`config.mk`:
```
export PLATFORM = ihp-sg13g2
export DESIGN_NAME = multicycle_control
export DESIGN_NICKNAME = d
export VERILOG_FILES = /design/src/rtl/cpu_ctrl_pkg.sv /design/src/rtl/mem_wait_timer.sv /design/src/rtl/multicycle_control.sv
export SDC_FILE = /design/constraint.sdc
export NUM_CORES = 1
export LEC_CHECK = 0
export BUFFER_PORTS_ARGS = -buffer_cell sg13g2_buf_4
export CAP_MARGIN = 20
export CORE_AREA = 18 18 81 84
export DETAILED_ROUTE_END_ITERATION = 12
export DIE_AREA = 0 0 99 102
export PLACE_DENSITY = 0.5
export SETUP_SLACK_MARGIN = 0.4
export SLEW_MARGIN = 10
export SYNTH_ARGS = -nofsm -noshare
export SYNTH_HDL_FRONTEND = slang
export SYNTH_HIERARCHICAL = 1
export SYNTH_SLANG_ARGS = --single-unit
export TNS_END_PERCENT = 20
```
`constraint.sdc`:
```
create_clock -name clk -period 0.9 [get_ports clk]
set_input_delay 0.18 -clock clk [delete_from_list [all_inputs] [get_ports clk]]
set_output_delay 0.18 -clock clk [all_outputs]
set_load 0.02 [all_outputs]
```
`src/rtl/cpu_ctrl_pkg.sv`:
```
// cpu_ctrl_pkg
// Shared constants for the multicycle CPU controller: state encodings,
// opcode values, ALUOperation and ALUSrcB codes, the decoded control
// bundle and a helper that identifies the memory-wait states.
package cpu_ctrl_pkg;

    // State encodings (also the value seen on the debug state output)
    localparam logic [3:0] S_FETCH  = 4'd0;
    localparam logic [3:0] S_DECODE = 4'd1;
    localparam logic [3:0] S_MEMADR = 4'd2;
    localparam logic [3:0] S_MEMRD  = 4'd3;
    localparam logic [3:0] S_MEMWB  = 4'd4;
    localparam logic [3:0] S_MEMWR  = 4'd5;
    localparam logic [3:0] S_REXEC  = 4'd6;
    localparam logic [3:0] S_RWB    = 4'd7;
    localparam logic [3:0] S_BRANCH = 4'd8;
    localparam logic [3:0] S_HALT   = 4'd9;

    // Opcodes
    localparam logic [6:0] OP_R   = 7'b0110011;
    localparam logic [6:0] OP_LD  = 7'b0000011;
    localparam logic [6:0] OP_SD  = 7'b0100011;
    localparam logic [6:0] OP_BEQ = 7'b1100011;

    // ALUOperation codes
    localparam logic [1:0] ALUOP_ADD   = 2'b00;
    localparam logic [1:0] ALUOP_SUB   = 2'b01;
    localparam logic [1:0] ALUOP_FUNCT = 2'b10;

    // ALUSrcB codes
    localparam logic [1:0] SRCB_REG     = 2'b00;
    localparam logic [1:0] SRCB_FOUR    = 2'b01;
    localparam logic [1:0] SRCB_IMM     = 2'b10;
    localparam logic [1:0] SRCB_IMM_SHL = 2'b11;

    // Decoded control bundle driven onto the datapath
    typedef struct packed {
        logic       pc_write;
        logic       ir_write;
        logic       ior_d;
        logic       alu_src_a;
        logic       mem_read;
        logic       mem_write;
        logic       mem_to_reg;
        logic       reg_write;
        logic       pc_source;
        logic [1:0] alu_src_b;
        logic [1:0] alu_op;
        logic       retire;
    } ctrl_t;

    // States that wait on the memory handshake
    function automatic logic is_wait_state(input logic [3:0] s);
        return (s == S_FETCH) || (s == S_MEMRD) || (s == S_MEMWR);
    endfunction

endpackage

```
`src/rtl/mem_wait_timer.sv`:
```
// mem_wait_timer
// Counts consecutive cycles spent in a memory-wait state with mem_ready low
// and flags a timeout when the count reaches TIMEOUT_CYCLES.
// Ports:
//   clk, reset   clock / asynchronous active-high reset
//   in_wait      controller is currently in a memory-wait state
//   mem_ready    memory handshake
//   timeout      count == TIMEOUT_CYCLES while mem_ready is low
module mem_wait_timer #(
    parameter int TIMEOUT_CYCLES = 15,
    parameter int WAIT_CNT_W     = 4
) (
    input  logic clk,
    input  logic reset,
    input  logic in_wait,
    input  logic mem_ready,
    output logic timeout
);

    localparam logic [WAIT_CNT_W-1:0] LIMIT = WAIT_CNT_W'(TIMEOUT_CYCLES);

    logic [WAIT_CNT_W-1:0] cnt_q, cnt_d;

    // Outside wait states the count is held at zero, and every controller
    // transition into a wait state comes from a non-wait state or through
    // a mem_ready cycle, so the count is always zero on entry. A ready
    // cycle wins over the timeout because timeout requires mem_ready low.
    always_comb begin
        timeout = in_wait && !mem_ready && (cnt_q == LIMIT);
        cnt_d   = '0;
        if (in_wait && !mem_ready && !timeout) begin
            cnt_d = cnt_q + 1'b1;
        end
    end

    always_ff @(posedge clk or posedge reset) begin
        if (reset) begin
            cnt_q <= '0;
        end else begin
            cnt_q <= cnt_d;
        end
    end

endmodule

```
`src/rtl/multicycle_control.sv`:
```
// multicycle_control
// Moore control FSM for a multicycle CPU (ld, sd, R-type, beq).
// Optional feature macro: MEM_HANDSHAKE_EN. When defined, FETCH, MEMRD and
// MEMWR wait for mem_ready and abort to HALT (mem_err) after TIMEOUT_CYCLES
// idle cycles. When undefined, mem_ready is ignored and those states take
// one cycle each.
// Ports:
//   clk, reset           clock / asynchronous active-high reset
//   inputs[6:0]          opcode from the instruction register
//   zero                 ALU zero flag (branch condition)
//   mem_ready            memory handshake
//   PCWrite..PCSource    1-bit datapath controls
//   ALUSrcB, ALUOperation 2-bit datapath selects
//   state[3:0]           current state (debug)
//   retire               pulse in the last cycle of each instruction
//   illegal, mem_err     sticky abort causes
module multicycle_control
    import cpu_ctrl_pkg::*;
#(
    parameter int TIMEOUT_CYCLES = 15,
    parameter int WAIT_CNT_W     = 4
) (
    input  logic       clk,
    input  logic       reset,
    input  logic [6:0] inputs,
    input  logic       zero,
    input  logic       mem_ready,
    output logic       PCWrite,
    output logic       IRWrite,
    output logic       IorD,
    output logic       ALUSrcA,
    output logic       MemRead,
    output logic       MemWrite,
    output logic       MemtoReg,
    output logic       RegWrite,
    output logic       PCSource,
    output logic [1:0] ALUSrcB,
    output logic [1:0] ALUOperation,
    output logic [3:0] state,
    output logic       retire,
    output logic       illegal,
    output logic       mem_err
);

    logic [3:0] state_q, state_d;
    logic       illegal_q, illegal_d;
    logic       mem_err_q, mem_err_d;
    logic       ready_eff;
    logic       timeout;
    ctrl_t      ctrl;

`ifdef MEM_HANDSHAKE_EN
    assign ready_eff = mem_ready;

    mem_wait_timer #(
        .TIMEOUT_CYCLES (TIMEOUT_CYCLES),
        .WAIT_CNT_W     (WAIT_CNT_W)
    ) u_wait_timer (
        .clk       (clk),
        .reset     (reset),
        .in_wait   (is_wait_state(state_q)),
        .mem_ready (mem_ready),
        .timeout   (timeout)
    );
`else
    assign ready_eff = 1'b1;
    assign timeout   = 1'b0;

    logic [WAIT_CNT_W-1:0] unused_limit;
    logic                  unused_in;
    assign unused_limit = WAIT_CNT_W'(TIMEOUT_CYCLES);
    assign unused_in    = mem_ready ^ (|unused_limit);
`endif

    // Next-state logic
    always_comb begin
        state_d   = state_q;
        illegal_d = illegal_q;
        mem_err_d = mem_err_q;
        case (state_q)
            S_FETCH: begin
                if (ready_eff) begin
                    state_d = S_DECODE;
                end else if (timeout) begin
                    state_d   = S_HALT;
                    mem_err_d = 1'b1;
                end
            end
            S_DECODE: begin
                if (inputs == OP_LD || inputs == OP_SD) begin
                    state_d = S_MEMADR;
                end else if (inputs == OP_R) begin
                    state_d = S_REXEC;
                end else if (inputs == OP_BEQ) begin
                    state_d = S_BRANCH;
                end else begin
                    state_d   = S_HALT;
                    illegal_d = 1'b1;
                end
            end
            S_MEMADR: begin
                if (inputs == OP_LD) begin
                    state_d = S_MEMRD;
                end else if (inputs == OP_SD) begin
                    state_d = S_MEMWR;
                end else begin
                    // Opcode changed under us; treat as illegal
                    state_d   = S_HALT;
                    illegal_d = 1'b1;
                end
            end
            S_MEMRD, S_MEMWR: begin
                if (ready_eff) begin
                    state_d = (state_q == S_MEMRD) ? S_MEMWB : S_FETCH;
                end else if (timeout) begin
                    state_d   = S_HALT;
                    mem_err_d = 1'b1;
                end
            end
            S_MEMWB:  state_d = S_FETCH;
            S_REXEC:  state_d = S_RWB;
            S_RWB:    state_d = S_FETCH;
            S_BRANCH: state_d = S_FETCH;
            default:  state_d = S_HALT;
        endcase
    end

    // Output decode; reset forces every control low, even mid-instruction
    always_comb begin
        ctrl = '0;
        case (state_q)
            S_FETCH: begin
                ctrl.mem_read  = 1'b1;
                ctrl.alu_src_b = SRCB_FOUR;
                ctrl.alu_op    = ALUOP_ADD;
                ctrl.ir_write  = ready_eff;
                ctrl.pc_write  = ready_eff;
            end
            S_DECODE: begin
                ctrl.alu_src_b = SRCB_IMM_SHL;
                ctrl.alu_op    = ALUOP_ADD;
            end
            S_MEMADR: begin
                ctrl.alu_src_a = 1'b1;
                ctrl.alu_src_b = SRCB_IMM;
                ctrl.alu_op    = ALUOP_ADD;
            end
            S_MEMRD: begin
                ctrl.mem_read = 1'b1;
                ctrl.ior_d    = 1'b1;
            end
            S_MEMWB: begin
                ctrl.reg_write  = 1'b1;
                ctrl.mem_to_reg = 1'b1;
                ctrl.retire     = 1'b1;
            end
            S_MEMWR: begin
                ctrl.mem_write = 1'b1;
                ctrl.ior_d     = 1'b1;
                ctrl.retire    = ready_eff;
            end
            S_REXEC: begin
                ctrl.alu_src_a = 1'b1;
                ctrl.alu_src_b = SRCB_REG;
                ctrl.alu_op    = ALUOP_FUNCT;
            end
            S_RWB: begin
                ctrl.reg_write = 1'b1;
                ctrl.retire    = 1'b1;
            end
            S_BRANCH: begin
                ctrl.alu_src_a = 1'b1;
                ctrl.alu_src_b = SRCB_REG;
                ctrl.alu_op    = ALUOP_SUB;
                ctrl.pc_source = 1'b1;
                ctrl.pc_write  = zero;
                ctrl.retire    = 1'b1;
            end
            default: ctrl = '0;
        endcase
        if (reset) begin
            ctrl = '0;
        end
    end

    always_ff @(posedge clk or posedge reset) begin
        if (reset) begin
            state_q   <= S_FETCH;
            illegal_q <= 1'b0;
            mem_err_q <= 1'b0;
        end else begin
            state_q   <= state_d;
            illegal_q <= illegal_d;
            mem_err_q <= mem_err_d;
        end
    end

    assign PCWrite      = ctrl.pc_write;
    assign IRWrite      = ctrl.ir_write;
    assign IorD         = ctrl.ior_d;
    assign ALUSrcA      = ctrl.alu_src_a;
    assign MemRead      = ctrl.mem_read;
    assign MemWrite     = ctrl.mem_write;
    assign MemtoReg     = ctrl.mem_to_reg;
    assign RegWrite     = ctrl.reg_write;
    assign PCSource     = ctrl.pc_source;
    assign ALUSrcB      = ctrl.alu_src_b;
    assign ALUOperation = ctrl.alu_op;
    assign retire       = ctrl.retire;
    assign state        = state_q;
    assign illegal      = illegal_q;
    assign mem_err      = mem_err_q;

endmodule

```
Word level (Yosys, flattened, before mapping):

Index checks and enable logic that the tools add are counted.

* mux-type cells: 25
* equal/unequal tests: 17
* reductions and logical operators: 10

Operator list (count)
* $pmux 4 s6: 1
* $pmux 4 s5: 1
* $eq 4x3->1 const B: 4
* $mux 4: 4
* $mux 1: 15
* $eq 7x6->1 const B: 2
* $mux 14: 1
* $ne 2x2->1 const B: 5
* $eq 4x2->1 const B: 2
* $eq 7x2->1 const B: 1
* $eq 7x7->1 const B: 1
* $reduce_and 6->1: 1
* $reduce_or 2->1: 3
* $reduce_or 3->1: 2
* $eq 4x1->1 const B: 1
* $eq 4x4->1 const B: 1
* $logic_not 4->1: 1
* $pmux 1 s2: 2
* $reduce_or 4->1: 1
* $mux 3: 1
* $reduce_bool 2->1: 1
* $logic_or 1x1->1: 1

* output and inout port bits: 20
* register bits after elaboration: 5
* input port bits: 11
* word-level logic and storage cells: 54

Depth between registers and ports, before layout:

Gate-level depths: netlist (run 1).

* depth in word-level cells: 5
* mapped depth: 5
* gate-level depth less buffers: 4

Worst setup path before layout (run 1):

OpenSTA, ideal clock, no wires.

* path kind: reg-to-output
* from: register state_q[0], in the netlist state[0]
* to: output PCWrite
* setup slack: -0.191 ns
* buffers on the path: 1
* stages on the path, launching flop included: 5
* required time: 0.720 ns
* data arrival time: 0.911 ns
* cell sequence: dfrbpq_1 buf_8 or2_2 nor4_2 a21o_1

* word-level cells in the longest chain between the ends: 3
* elaborated cells on any way between the ends: 4
* classes of those cells: eq/ne: 1; mux: 2; reduce/logical: 1

Ends and longest elaborated chain
* start: declaration: line multicycle_control.sv:45 `logic [3:0] state_q, state_d;`
* start signal: assignment: line multicycle_control.sv:192 `state_q <= state_d;`
* $eq 4x4->1 or $logic_not 4->1 (tied branches): line multicycle_control.sv:131 `case (state_q)`
* $pmux 1 s2 (*): line multicycle_control.sv:131
* $mux 14 (*): line multicycle_control.sv:181 `if (reset) begin`
* end: declaration: line multicycle_control.sv:28 `output logic PCWrite,`

Mark *: on every way between the ends. The rest lies on a longest branch, timed or not.

Final worst setup path (run 1):

Ends and elaborated chain as after synthesis.

==> flow_metrics.env, run 1 <==
export IMPL_routed_via_density=5.18
export IMPL_final_cell_mix="25 x buf_4, 20 x buf_1, 15 x buf_2"
export IMPL_coreArea_sq_mm=0.00401
export IMPL_synth_fp_nets=87
export IMPL_dp_hpwl_mm=2.37
export IMPL_crit_buf_inv=2
export IMPL_grt_pass1_wl_mm=4.74
export IMPL_required_ns=0.72
export IMPL_status="complete, but fails checks"
export IMPL_antenna_found_initial=0
export IMPL_cts_buffers_inserted=3
export IMPL_wl_metal4_microns=44
export IMPL_critPathMaxFanout=4
export IMPL_clk_latency_ns=0.14
export IMPL_grtUsageTotal_pct=4.28
export IMPL_cts_root_buf="buf_2"
export IMPL_r2r_cells=8
export IMPL_first_pass_iters=4
export IMPL_syn_area_sq_um=962
export IMPL_hold_class="primary input to flop"
export IMPL_diodes=0
export IMPL_cp_cell_sequence="or2_2, buf_4, nor4_2, a21o_1, buf_8"
export IMPL_final_common_cell="buf_4"
export IMPL_power_density_mw_per_mm2=354
export IMPL_grt_pass1_vias=749
export IMPL_instances_no_fill=137
export IMPL_worstHoldPathCells=3
export IMPL_tightest_slew_ns=0.180
export IMPL_routed_wl_mm=2.96
export IMPL_drt_iter0_markers=68
export IMPL_worst_setup_path_start_kind="flop"
export IMPL_relSlewSlack_pct=92.8
export IMPL_ys_warn_count=3
export IMPL_clk_pin_slew_ns=0.04
export IMPL_dieArea_sq_mm=0.0101
export IMPL_maxCapViolCount=0
export IMPL_path_class="flop to output pin"
export IMPL_nets=149
export IMPL_finClkSkew_ns=0.00139
export IMPL_worst_setup_path_end_kind="output pin"
export IMPL_timing_final_ws_setup_ns=-0.179
export IMPL_htreeDepth=1
export IMPL_report_final_slew_viol_count=0
export IMPL_dieWidth_microns=99
export IMPL_area_growth_pct=88.9
export IMPL_cp_slowest_cell="dfrbpq_2"
export IMPL_dieHeight_microns=102
export IMPL_grt_max_degree=9
export IMPL_slowest_delay_ns=0.20
export IMPL_place_congestion=0.470
export IMPL_dr_wl_metal3_mm=1.01
export IMPL_avgRoutedWirePerCell_microns=21.6
export IMPL_synth_seq_area_share_pct=25.5
export IMPL_setup_viol_count_final=16
export IMPL_io_buffers=28
export IMPL_grt_overflow=0
export IMPL_max_freq_mhz=927
export IMPL_period_share_pct=120
export IMPL_synth_seq_cells=5
export IMPL_cp_depth=5
export IMPL_pre_cts_ws_ns=-0.0484
export IMPL_arrival_ns=0.90
export IMPL_metal2Wirelength_mm=1.91
export IMPL_num_rows=17
export IMPL_min_period_ns=1.08
export IMPL_irDropWorstVdd_mv=1.25
export IMPL_yosysUniqueCellTypes=27
export IMPL_initial_core_util_pct=24.0
export IMPL_place_inst=122
export IMPL_dr_total_vias=710
export IMPL_layout_drive_gt1_share_pct=54.0
export IMPL_drc=0
export IMPL_cts_tree="built"
export IMPL_violations="setup timing"
export IMPL_postSynthAreaPerCell_sq_um=12.7
export IMPL_critPathTopFamily="simple AND/OR/NAND/NOR gates"
export IMPL_taps=0
export IMPL_rsz0062_at_grt="true"
export IMPL_drv_fanout=0
export IMPL_clockBufferDepth=2
export IMPL_synth_ff_type="dfrbpq_1"
export IMPL_ant_nets=0
export IMPL_clkSinkCount=5
export IMPL_ctsHoldBuffers=0
export IMPL_p_leak_nw=150
export IMPL_synthCells=76
export IMPL_io_pins=31
export IMPL_hold_viol=0
[worst register-to-register path, stage by stage, from the launching register on]
cell,delay [ns]
dfrbpq_2,0.24
nand2_2,0.14
buf_1,0.10
buf_1,0.07
buf_1,0.07
buf_1,0.07
buf_1,0.07
nor2_2,0.04
a21o_1,0.06
[Yosys cell counts (2+ instances only)]
master	n	area [sq um]
nor3_1	7	63.5
nor2b_1	4	36.3
nand2_1	8	58.1
nand3b_1	2	25.4
o21ai_1	3	27.2
buf_1	4	29.0
a21o_1	2	25.4
nor2_1	6	43.5
a21oi_1	5	45.4
a221oi_1	3	43.5
dfrbpq_1	5	245
inv_1	6	32.7
buf_8	2	47.2
nor4_1	4	43.5
nand2b_1	2	18.1
nor4_2	2	43.5
[kinds of logic after synthesis]
family / count (synthesis) / synth area share [%]
xor gates and xnor gates: 2 / 3.02
and+or+nand+nor: 42 / 43.8
DFF: 5 / 25.5
AOI/OAI and AO/OA: 13 / 14.7
other: 1 / 0.755
buffers and inverters: 13 / 12.3
[timing repair]
action,in CTS,in global routing
resized for setup,16,21
setup buffers,5,6
cloned,0,0
setup endpoints to repair,24,27
pin swaps,4,4
[where the power goes]
part | switching (mW) | internal (mW) | total (mW)
clock | 0.0548 | 0.0686 | 0.124
sequential | 0.00798 | 0.299 | 0.307
combinational | 0.101 | 0.111 | 0.212
[routing by layer]
| layer | vias to the layer above | part of all wire (%) | track usage (%) |
|---|---|---|---|
| Metal1 | 390 | - | - |
| Metal4 | 0 | 1.5 | 0 |
| Metal2 | 310 | 64 | 11.9 |
| Metal3 | 10 | 34 | 5.83 |
| Metal5 | - | 0 | 0 |
[state kept, by name, indices dropped and copies added (netlist names)]
register / cells
state: 4
illegal: 1
[cell type report]
type,count,area [sq um]
fill,254,2190
multi-input combinational,57,702
timing repair buffer,64,782
sequential,5,254
clock inverter,1,5.44
inverter,6,38.1
tie,1,7.26
clock buffer,3,27.2
[final timing paths]
path	from	slack (ns)	end
setup / recovery	state[0]	-0.18	PCWrite
hold reg to reg	illegal	0.34	illegal
hold / removal	inputs[5]	0.27	state[2]
setup reg to reg	state[2]	-0.06	state[1]
max in group asynchronous	reset	0.42	illegal
min in group asynchronous	reset	0.46	state[1]
[stage by stage]
stage / utilization [%] / TNS (ns) / total power, mW / area [sq um] / hold WS [ns]
global placement: 37.6 / -0.0453 / 0.486 / 1510 / 0.324
global route: 45.3 / -2.94 / 0.682 / 1820 / 0.279
finish: 45.3 / -1.69 / 0.642 / 1820 / 0.266
floorplan: - / -0.481 / 0.402 / 1010 / 0.295
CTS: 42.1 / -1.89 / 0.629 / 1690 / 0.271
detailed placement: 37.6 / -0.0680 / 0.486 / 1510 / 0.332
No activity file was read; power rests on OpenSTA's default activity.
==> inputs of run 2 (changes only) <==
--- a/config.mk
+++ b/config.mk
@@ -10,6 +10,7 @@
 export CORE_AREA = 18 18 81 84
 export DETAILED_ROUTE_END_ITERATION = 12
 export DIE_AREA = 0 0 99 102
+export MAX_ROUTING_LAYER = Metal4
 export PLACE_DENSITY = 0.5
 export SETUP_SLACK_MARGIN = 0.4
 export SLEW_MARGIN = 10
==> run 2 against run 1 <==
  * The flow still finishes with violations (setup timing)
  * Worst setup slack got worse by 0.0063 ns
  * Fmax fell by 0.58%
  * Critical path depth did not move
  * Register-to-register slack got worse by 0.02 ns
  * Worst hold slack improved by 0.00058 ns
  * Routed wire length fell by 1.3%
  * First-iteration DRC count fell by 37%
  * Clock skew fell by 0.00096 ns
  * Final area fell by 1.1%
  * Largest power group unchanged
  * Highest routed layer is now Metal3
==> flow_metrics.env, run 2 (same netlist as run 1, synthesis figures left out) <==
export IMPL_status="complete, but fails checks"
export IMPL_violations="setup timing"
export IMPL_timing_final_ws_setup_ns=-0.185
export IMPL_p_leak_nw=151
export IMPL_fillers=259
export IMPL_dieHeight_microns=102
export IMPL_period_share_pct=121
export IMPL_nets=148
export IMPL_avgRoutedWirePerCell_microns=21.5
export IMPL_crit_buf_inv=2
export IMPL_cp_slowest_cell="dfrbpq_2"
export IMPL_dieArea_sq_mm=0.0101
export IMPL_path_class="flop to output pin"
export IMPL_wl_metal4_microns=0
export IMPL_irDropWorstVdd_mv=1.11
export IMPL_critPathTopFamily="simple AND/OR/NAND/NOR gates"
export IMPL_diodes=0
export IMPL_hold_slack_ns=0.266
export IMPL_num_rows=17
export IMPL_r2r_cells=9
export IMPL_cts_tree="built"
export IMPL_worst_setup_path_end_kind="output pin"
export IMPL_min_period_ns=1.09
export IMPL_worstHoldEndpoint="state[2]"
export IMPL_rsz0062_at_grt="true"
export IMPL_ant_nets=0
export IMPL_cts_root_buf="buf_2"
export IMPL_area_growth_pct=86.8
export IMPL_routed_via_density=5.07
export IMPL_required_ns=0.72
export IMPL_io_pins=31
export IMPL_htreeDepth=1
export IMPL_max_freq_mhz=921
export IMPL_grt_max_degree=9
export IMPL_clockBufferDepth=2
export IMPL_drv_fanout=0
export IMPL_taps=0
export IMPL_layout_drive_gt1_share_pct=52.2
export IMPL_worst_setup_path_start_kind="flop"
export IMPL_grt_pass1_vias=757
export IMPL_coreArea_sq_mm=0.00401
export IMPL_critPathMaxFanout=4
export IMPL_relSlewSlack_pct=92.8
export IMPL_maxCapViolCount=0
export IMPL_grt_overflow=0
export IMPL_ctsHoldBuffers=0
export IMPL_timing_rr_end="state[1]"
export IMPL_slowest_delay_ns=0.20
export IMPL_dp_hpwl_mm=2.37
export IMPL_setup_viol_count_final=15
export IMPL_top_layer_used="Metal3"
export IMPL_drt_iter0_markers=43
export IMPL_rrSetupSlack_ns=-0.08
export IMPL_initial_core_util_pct=24.0
export IMPL_antenna_found_initial=0
export IMPL_pre_cts_ws_ns=-0.0484
export IMPL_grtUsageTotal_pct=5.92
export IMPL_hold_class="primary input to flop"
export IMPL_clkSinkCount=5
export IMPL_report_final_slew_viol_count=0
export IMPL_grt_pass1_wl_mm=4.74
export IMPL_largest_register_ff_count=4
export IMPL_place_congestion=0.579
export IMPL_tightest_slew_ns=0.180
export IMPL_final_common_cell="buf_4"
export IMPL_clk_pin_slew_ns=0.04
export IMPL_hp_start="inputs[5]"
export IMPL_metal2Wirelength_mm=1.91
export IMPL_hold_viol=0
export IMPL_routed_wl_mm=2.93
export IMPL_arrival_ns=0.91
export IMPL_drc=0
export IMPL_clk_latency_ns=0.14
export IMPL_dieWidth_microns=99
export IMPL_final_cell_mix="26 x buf_4, 19 x buf_1, 14 x buf_2"
export IMPL_power_density_mw_per_mm2=356
export IMPL_dr_total_vias=690
export IMPL_worstHoldPathCells=3
export IMPL_cts_buffers_inserted=3
export IMPL_finClkSkew_ns=0.000430
export IMPL_dr_wl_metal3_mm=1.02
export IMPL_cp_cell_sequence="or2_2, buf_4, nor4_2, a21o_1, buf_8"
export IMPL_io_buffers=28
export IMPL_timing_rr_start="state[3]"
export IMPL_first_pass_iters=4
## run 2: changes by cell type in the layout (fill, tap and decap cells not counted), sizes merged
cell,before,now
buf,67,66
## run 2: report_power, final
part | total, mW | switching [mW] | internal [mW]
sequential | 0.305 | 0.00692 | 0.298
combinational | 0.212 | 0.101 | 0.111
clock | 0.123 | 0.0544 | 0.0686
total | 0.640 | 0.162 | 0.478
## run 2: routing by layer
layer / GRT usage, % / up-vias
Metal5: - / -
Metal4: 0 / 0
Metal3: 5.83 / 0
Metal2: 11.9 / 304
Metal1: - / 386
## run 2: repair_timing
item                                    4_1_cts  5_1_grt
resized for setup                            16       18
endpoints found under the setup margin       24       24
setup buffers                                 5        5
pin swaps                                     4        4
## run 2: cell type report
class | count | area (sq um) | area share [%]
sequential | 5 | 252 | 14.0
inverter | 6 | 34.5 | 1.92
clock buffer | 3 | 27.2 | 1.52
clock inverter | 1 | 5.44 | 0.303
multi-input combinational | 57 | 689 | 38.4
timing repair buffer | 63 | 780 | 43.4
tie | 1 | 7.26 | 0.404
## run 2: through the flow
stage / cells / TNS (ns) / utilization [%] / cell area (sq um) / total power, mW
finish: 136 / -1.76 / 44.8 / 1800 / 0.640
global route: 136 / -3.09 / 44.8 / 1800 / 0.683
CTS: 131 / -1.89 / 42.1 / 1690 / 0.629
detailed placement: 122 / -0.0680 / 37.6 / 1510 / 0.486
global placement: 122 / -0.0453 / 37.6 / 1510 / 0.486
floorplan: 76 / -0.481 / - / 1010 / 0.402
## run 2: worst reg2reg max path: stages, from the launching register on
cell and delay [ns]:
dfrbpq_2 0.21, inv_2 0.05, nand2_2 0.11, buf_1 0.10, buf_1 0.07, buf_1 0.07, buf_1 0.07, buf_1 0.06
nor2_1 0.06, a21o_1 0.07
## run 2: how the worst max path moves through the flow
| stage | cells past startpoint | to | from |
|---|---|---|---|
| after CTS | 5 | PCWrite | state[0] |
| after detailed placement | 4 | PCWrite | state[0] |
| after floorplan | 4 | PCWrite | state[0] |
| final | 5 | PCWrite | state[0] |
| after global routing | 5 | PCWrite | state[0] |
| after global placement | 4 | PCWrite | state[1] |
==> inputs of run 3 (changes only) <==
--- a/config.mk
+++ b/config.mk
@@ -5,13 +5,14 @@
 export SDC_FILE = /design/constraint.sdc
 export NUM_CORES = 1
 export LEC_CHECK = 0
+export ABC_AREA = 1
 export BUFFER_PORTS_ARGS = -buffer_cell sg13g2_buf_4
 export CAP_MARGIN = 20
 export CORE_AREA = 18 18 81 84
 export DETAILED_ROUTE_END_ITERATION = 12
 export DIE_AREA = 0 0 99 102
 export MAX_ROUTING_LAYER = Metal4
-export PLACE_DENSITY = 0.5
+export PLACE_DENSITY = 0.48
 export SETUP_SLACK_MARGIN = 0.4
 export SLEW_MARGIN = 10
 export SYNTH_ARGS = -nofsm -noshare
==> run 3 against run 2 <==
  * Via count decreased by 3.0%
  * Non-clock buffer count stayed put
  * Routed wire length down 10%
  * Register-to-register slack worse by 0.05 ns
  * Worst hold slack worse by 0.020 ns
  * The run still ends with setup timing unresolved
  * Critical endpoint is now IorD
  * Area after synthesis fell by 7.5%
  * Count of clock-buffer cells in the layout did not move
  * Sequential power rose by 36%
  * Largest power group is now combinational logic
  * Total power up 130%
  * Critical path type unchanged
==> flow_metrics.env, run 3 <==
export IMPL_grt_overflow=0
export IMPL_synth_top_area_share_pct=27.6
export IMPL_worstHoldPathCells=3
export IMPL_timing_final_ws_setup_ns=-0.147
export IMPL_dieWidth_microns=99
export IMPL_power_density_mw_per_mm2=830
export IMPL_relSlewSlack_pct=94.7
export IMPL_largest_register_ff_count=4
export IMPL_cts_buffers_inserted=3
export IMPL_grt_pass1_vias=737
export IMPL_synth_seq_area_share_pct=27.6
export IMPL_htreeDepth=1
export IMPL_hp_start="inputs[5]"
export IMPL_wl_metal4_microns=22
export IMPL_metal2Wirelength_mm=1.41
export IMPL_worst_setup_path_start_kind="flop"
export IMPL_p_sw_share_pct=36.7
export IMPL_critPathMaxFanout=4
export IMPL_dr_total_vias=669
export IMPL_nets=156
export IMPL_antenna_found_initial=0
export IMPL_finalInstanceArea_sq_mm=0.00174
export IMPL_drt_iter0_markers=51
export IMPL_p_int_uw=914
export IMPL_taps=0
export IMPL_dp_hpwl_mm=2.10
export IMPL_timing_rr_start="state[2]"
export IMPL_synth_xor_area_share_pct=0
export IMPL_ctsHoldBuffers=0
export IMPL_clockBufferDepth=2
export IMPL_synth_top_area_cell="dfrbpq_1"
export IMPL_r2r_cells=10
export IMPL_instances_no_fill=144
export IMPL_dieHeight_microns=102
export IMPL_clk_pin_slew_ns=0.03
export IMPL_place_congestion=0.608
export IMPL_final_common_cell="buf_1"
export IMPL_postSynthAreaPerCell_sq_um=11.3
export IMPL_violations="setup timing"
export IMPL_report_final_slew_viol_count=0
export IMPL_tightest_slew_ns=0.134
export IMPL_grt_max_degree=7
export IMPL_ys_warn_count=3
export IMPL_synth_comb_area_leader="simple AND/OR/NAND/NOR gates"
export IMPL_first_pass_iters=4
export IMPL_synth_compound_area_share_pct=8.98
export IMPL_initial_core_util_pct=22.2
export IMPL_final_cell_mix="25 x buf_1, 18 x buf_4, 12 x buf_2"
export IMPL_worst_setup_path_end_kind="output pin"
export IMPL_area_growth_pct=95.9
export IMPL_yosys_area_share_simple_pct=49.2
export IMPL_synthMostInstantiatedCell="inv_1"
export IMPL_synth_ff_type="dfrbpq_1"
export IMPL_synthMuxAreaShare_pct=0
export IMPL_dieArea_sq_mm=0.0101
export IMPL_final_util_pct=43.4
export IMPL_cts_root_buf="buf_2"
export IMPL_timing_rr_end="state[0]"
export IMPL_required_ns=0.72
export IMPL_status="complete, but fails checks"
export IMPL_synth_fp_nets=90
export IMPL_hold_class="primary input to flop"
export IMPL_synthCells=79
export IMPL_coreArea_sq_mm=0.00401
export IMPL_hold_viol=0
export IMPL_p_total_mw=1.45
export IMPL_io_pins=31
export IMPL_io_buffers=28
export IMPL_period_share_pct=116
export IMPL_rrSetupSlack_ns=-0.13
export IMPL_min_period_ns=1.05
export IMPL_layout_drive_gt1_share_pct=52.8
export IMPL_grt_pass1_wl_mm=4.39
export IMPL_p_leak_nw=159
export IMPL_rsz0062_at_grt="true"
export IMPL_irDropWorstVdd_mv=24.0
export IMPL_yosysUniqueCellTypes=18
export IMPL_syn_area_sq_um=889
export IMPL_drv_fanout=0
export IMPL_avgRoutedWirePerCell_microns=18.2
export IMPL_routed_wl_mm=2.62
export IMPL_dr_wl_metal3_mm=1.19
export IMPL_ant_nets=0
export IMPL_clockPowerShare_pct=8.3
export IMPL_p_comb_share_pct=63.1
export IMPL_cts_tree="built"
export IMPL_p_sw_uw=531
export IMPL_pre_cts_ws_ns=-0.0528
export IMPL_arrival_ns=0.87
export IMPL_finClkSkew_ns=0.000710
export IMPL_routed_via_density=4.65
export IMPL_p_seq_share_pct=28.6
export IMPL_diodes=0
export IMPL_clk_latency_ns=0.14
export IMPL_num_rows=17
export IMPL_place_inst=124
export IMPL_setup_viol_count_final=15
export IMPL_synth_seq_cells=5
export IMPL_maxCapViolCount=0
export IMPL_placed_cell_area_sq_mm=0.00143
export IMPL_clkSinkCount=5
export IMPL_grtUsageTotal_pct=5.27
export IMPL_worstHoldEndpoint="state[2]"
export IMPL_ys_top_cells_by_count="10 x inv_1, 9 x nand2_1, 9 x nor2_1"
export IMPL_ys_top_cells_by_area="dfrbpq_1 28%, nand3_1 8.2%, nand2_1 7.3%"
export IMPL_max_freq_mhz=955
export IMPL_path_class="flop to output pin"
export IMPL_drc=0
run 3: cell count changes in the layout (fill, tap and decap cells not counted), sizes merged, moves of 2 or more:
cell and delta:
inv +10, nor2 +9, nand3 +7, nor4 -6, nand2 +5, nor2b -4, a221oi -3, nand2b -3
a21oi -2, nand3b -2
run 3: power groups by stage:
stage	clock network, mW	logic, mW	registers, mW
finish	0.119	0.912	0.414
global route	0.136	0.991	0.419
CTS	0.123	0.807	0.412
detailed placement	0	0.640	0.419
global placement	0	0.641	0.421
floorplan	0	0.308	0.446
run 3: cell families after synthesis:
group / Yosys count
AOI/OAI and AO/OA: 8
DFF: 5
other: 1
and+or+nand+nor: 47
buffers and inverters: 18
run 3: critical path: stages (launching register included):
cell and delay [ns]:
dfrbpq_2 0.20, inv_2 0.04, nand3_1 0.11, buf_2 0.11, nor2_2 0.05, inv_1 0.04, o21ai_1 0.05, buf_4 0.13
run 3: repair_timing:
| action | 4_1_cts | 5_1_grt |
|---|---|---|
| setup endpoints to repair | 27 | 27 |
| pin swaps | 8 | 7 |
| gates resized for setup | 13 | 18 |
| setup buffers | 11 | 5 |
run 3: area by class of cell:
type / instances / area (sq um)
Fill cell: 252 / 2270
Timing Repair Buffer: 63 / 784
Multi-Input combinational cell: 55 / 553
Sequential cell: 5 / 252
Inverter: 16 / 112
Clock buffer: 3 / 27.2
Tie cell: 1 / 7.26
Clock inverter: 1 / 5.44
run 3: how the worst max path moves through the flow:
stage	startpoint	end	cells past startpoint
3_3_place_gp	reset	IorD	8
2_1_floorplan	state[3]	IorD	5
4_1_cts	state[3]	IorD	7
6_report	state[3]	IorD	7
3_5_place_dp	reset	IorD	8
5_1_grt	state[2]	state[0]	10
run 3: metal layers:
layer,share of wire [%],GRT usage (%)
Metal2,54,9.92
Metal3,45,5.76
Metal4,0.84,0
Metal5,0,-
run 3: through the flow:
stage / TNS (ns) / hold slack (ns)
global route: -2.63 / 0.286
finish: -1.44 / 0.246
CTS: -1.50 / 0.245
detailed placement: -0.0873 / 0.313
floorplan: -0.00210 / 0.306
global placement: -0.0948 / 0.302
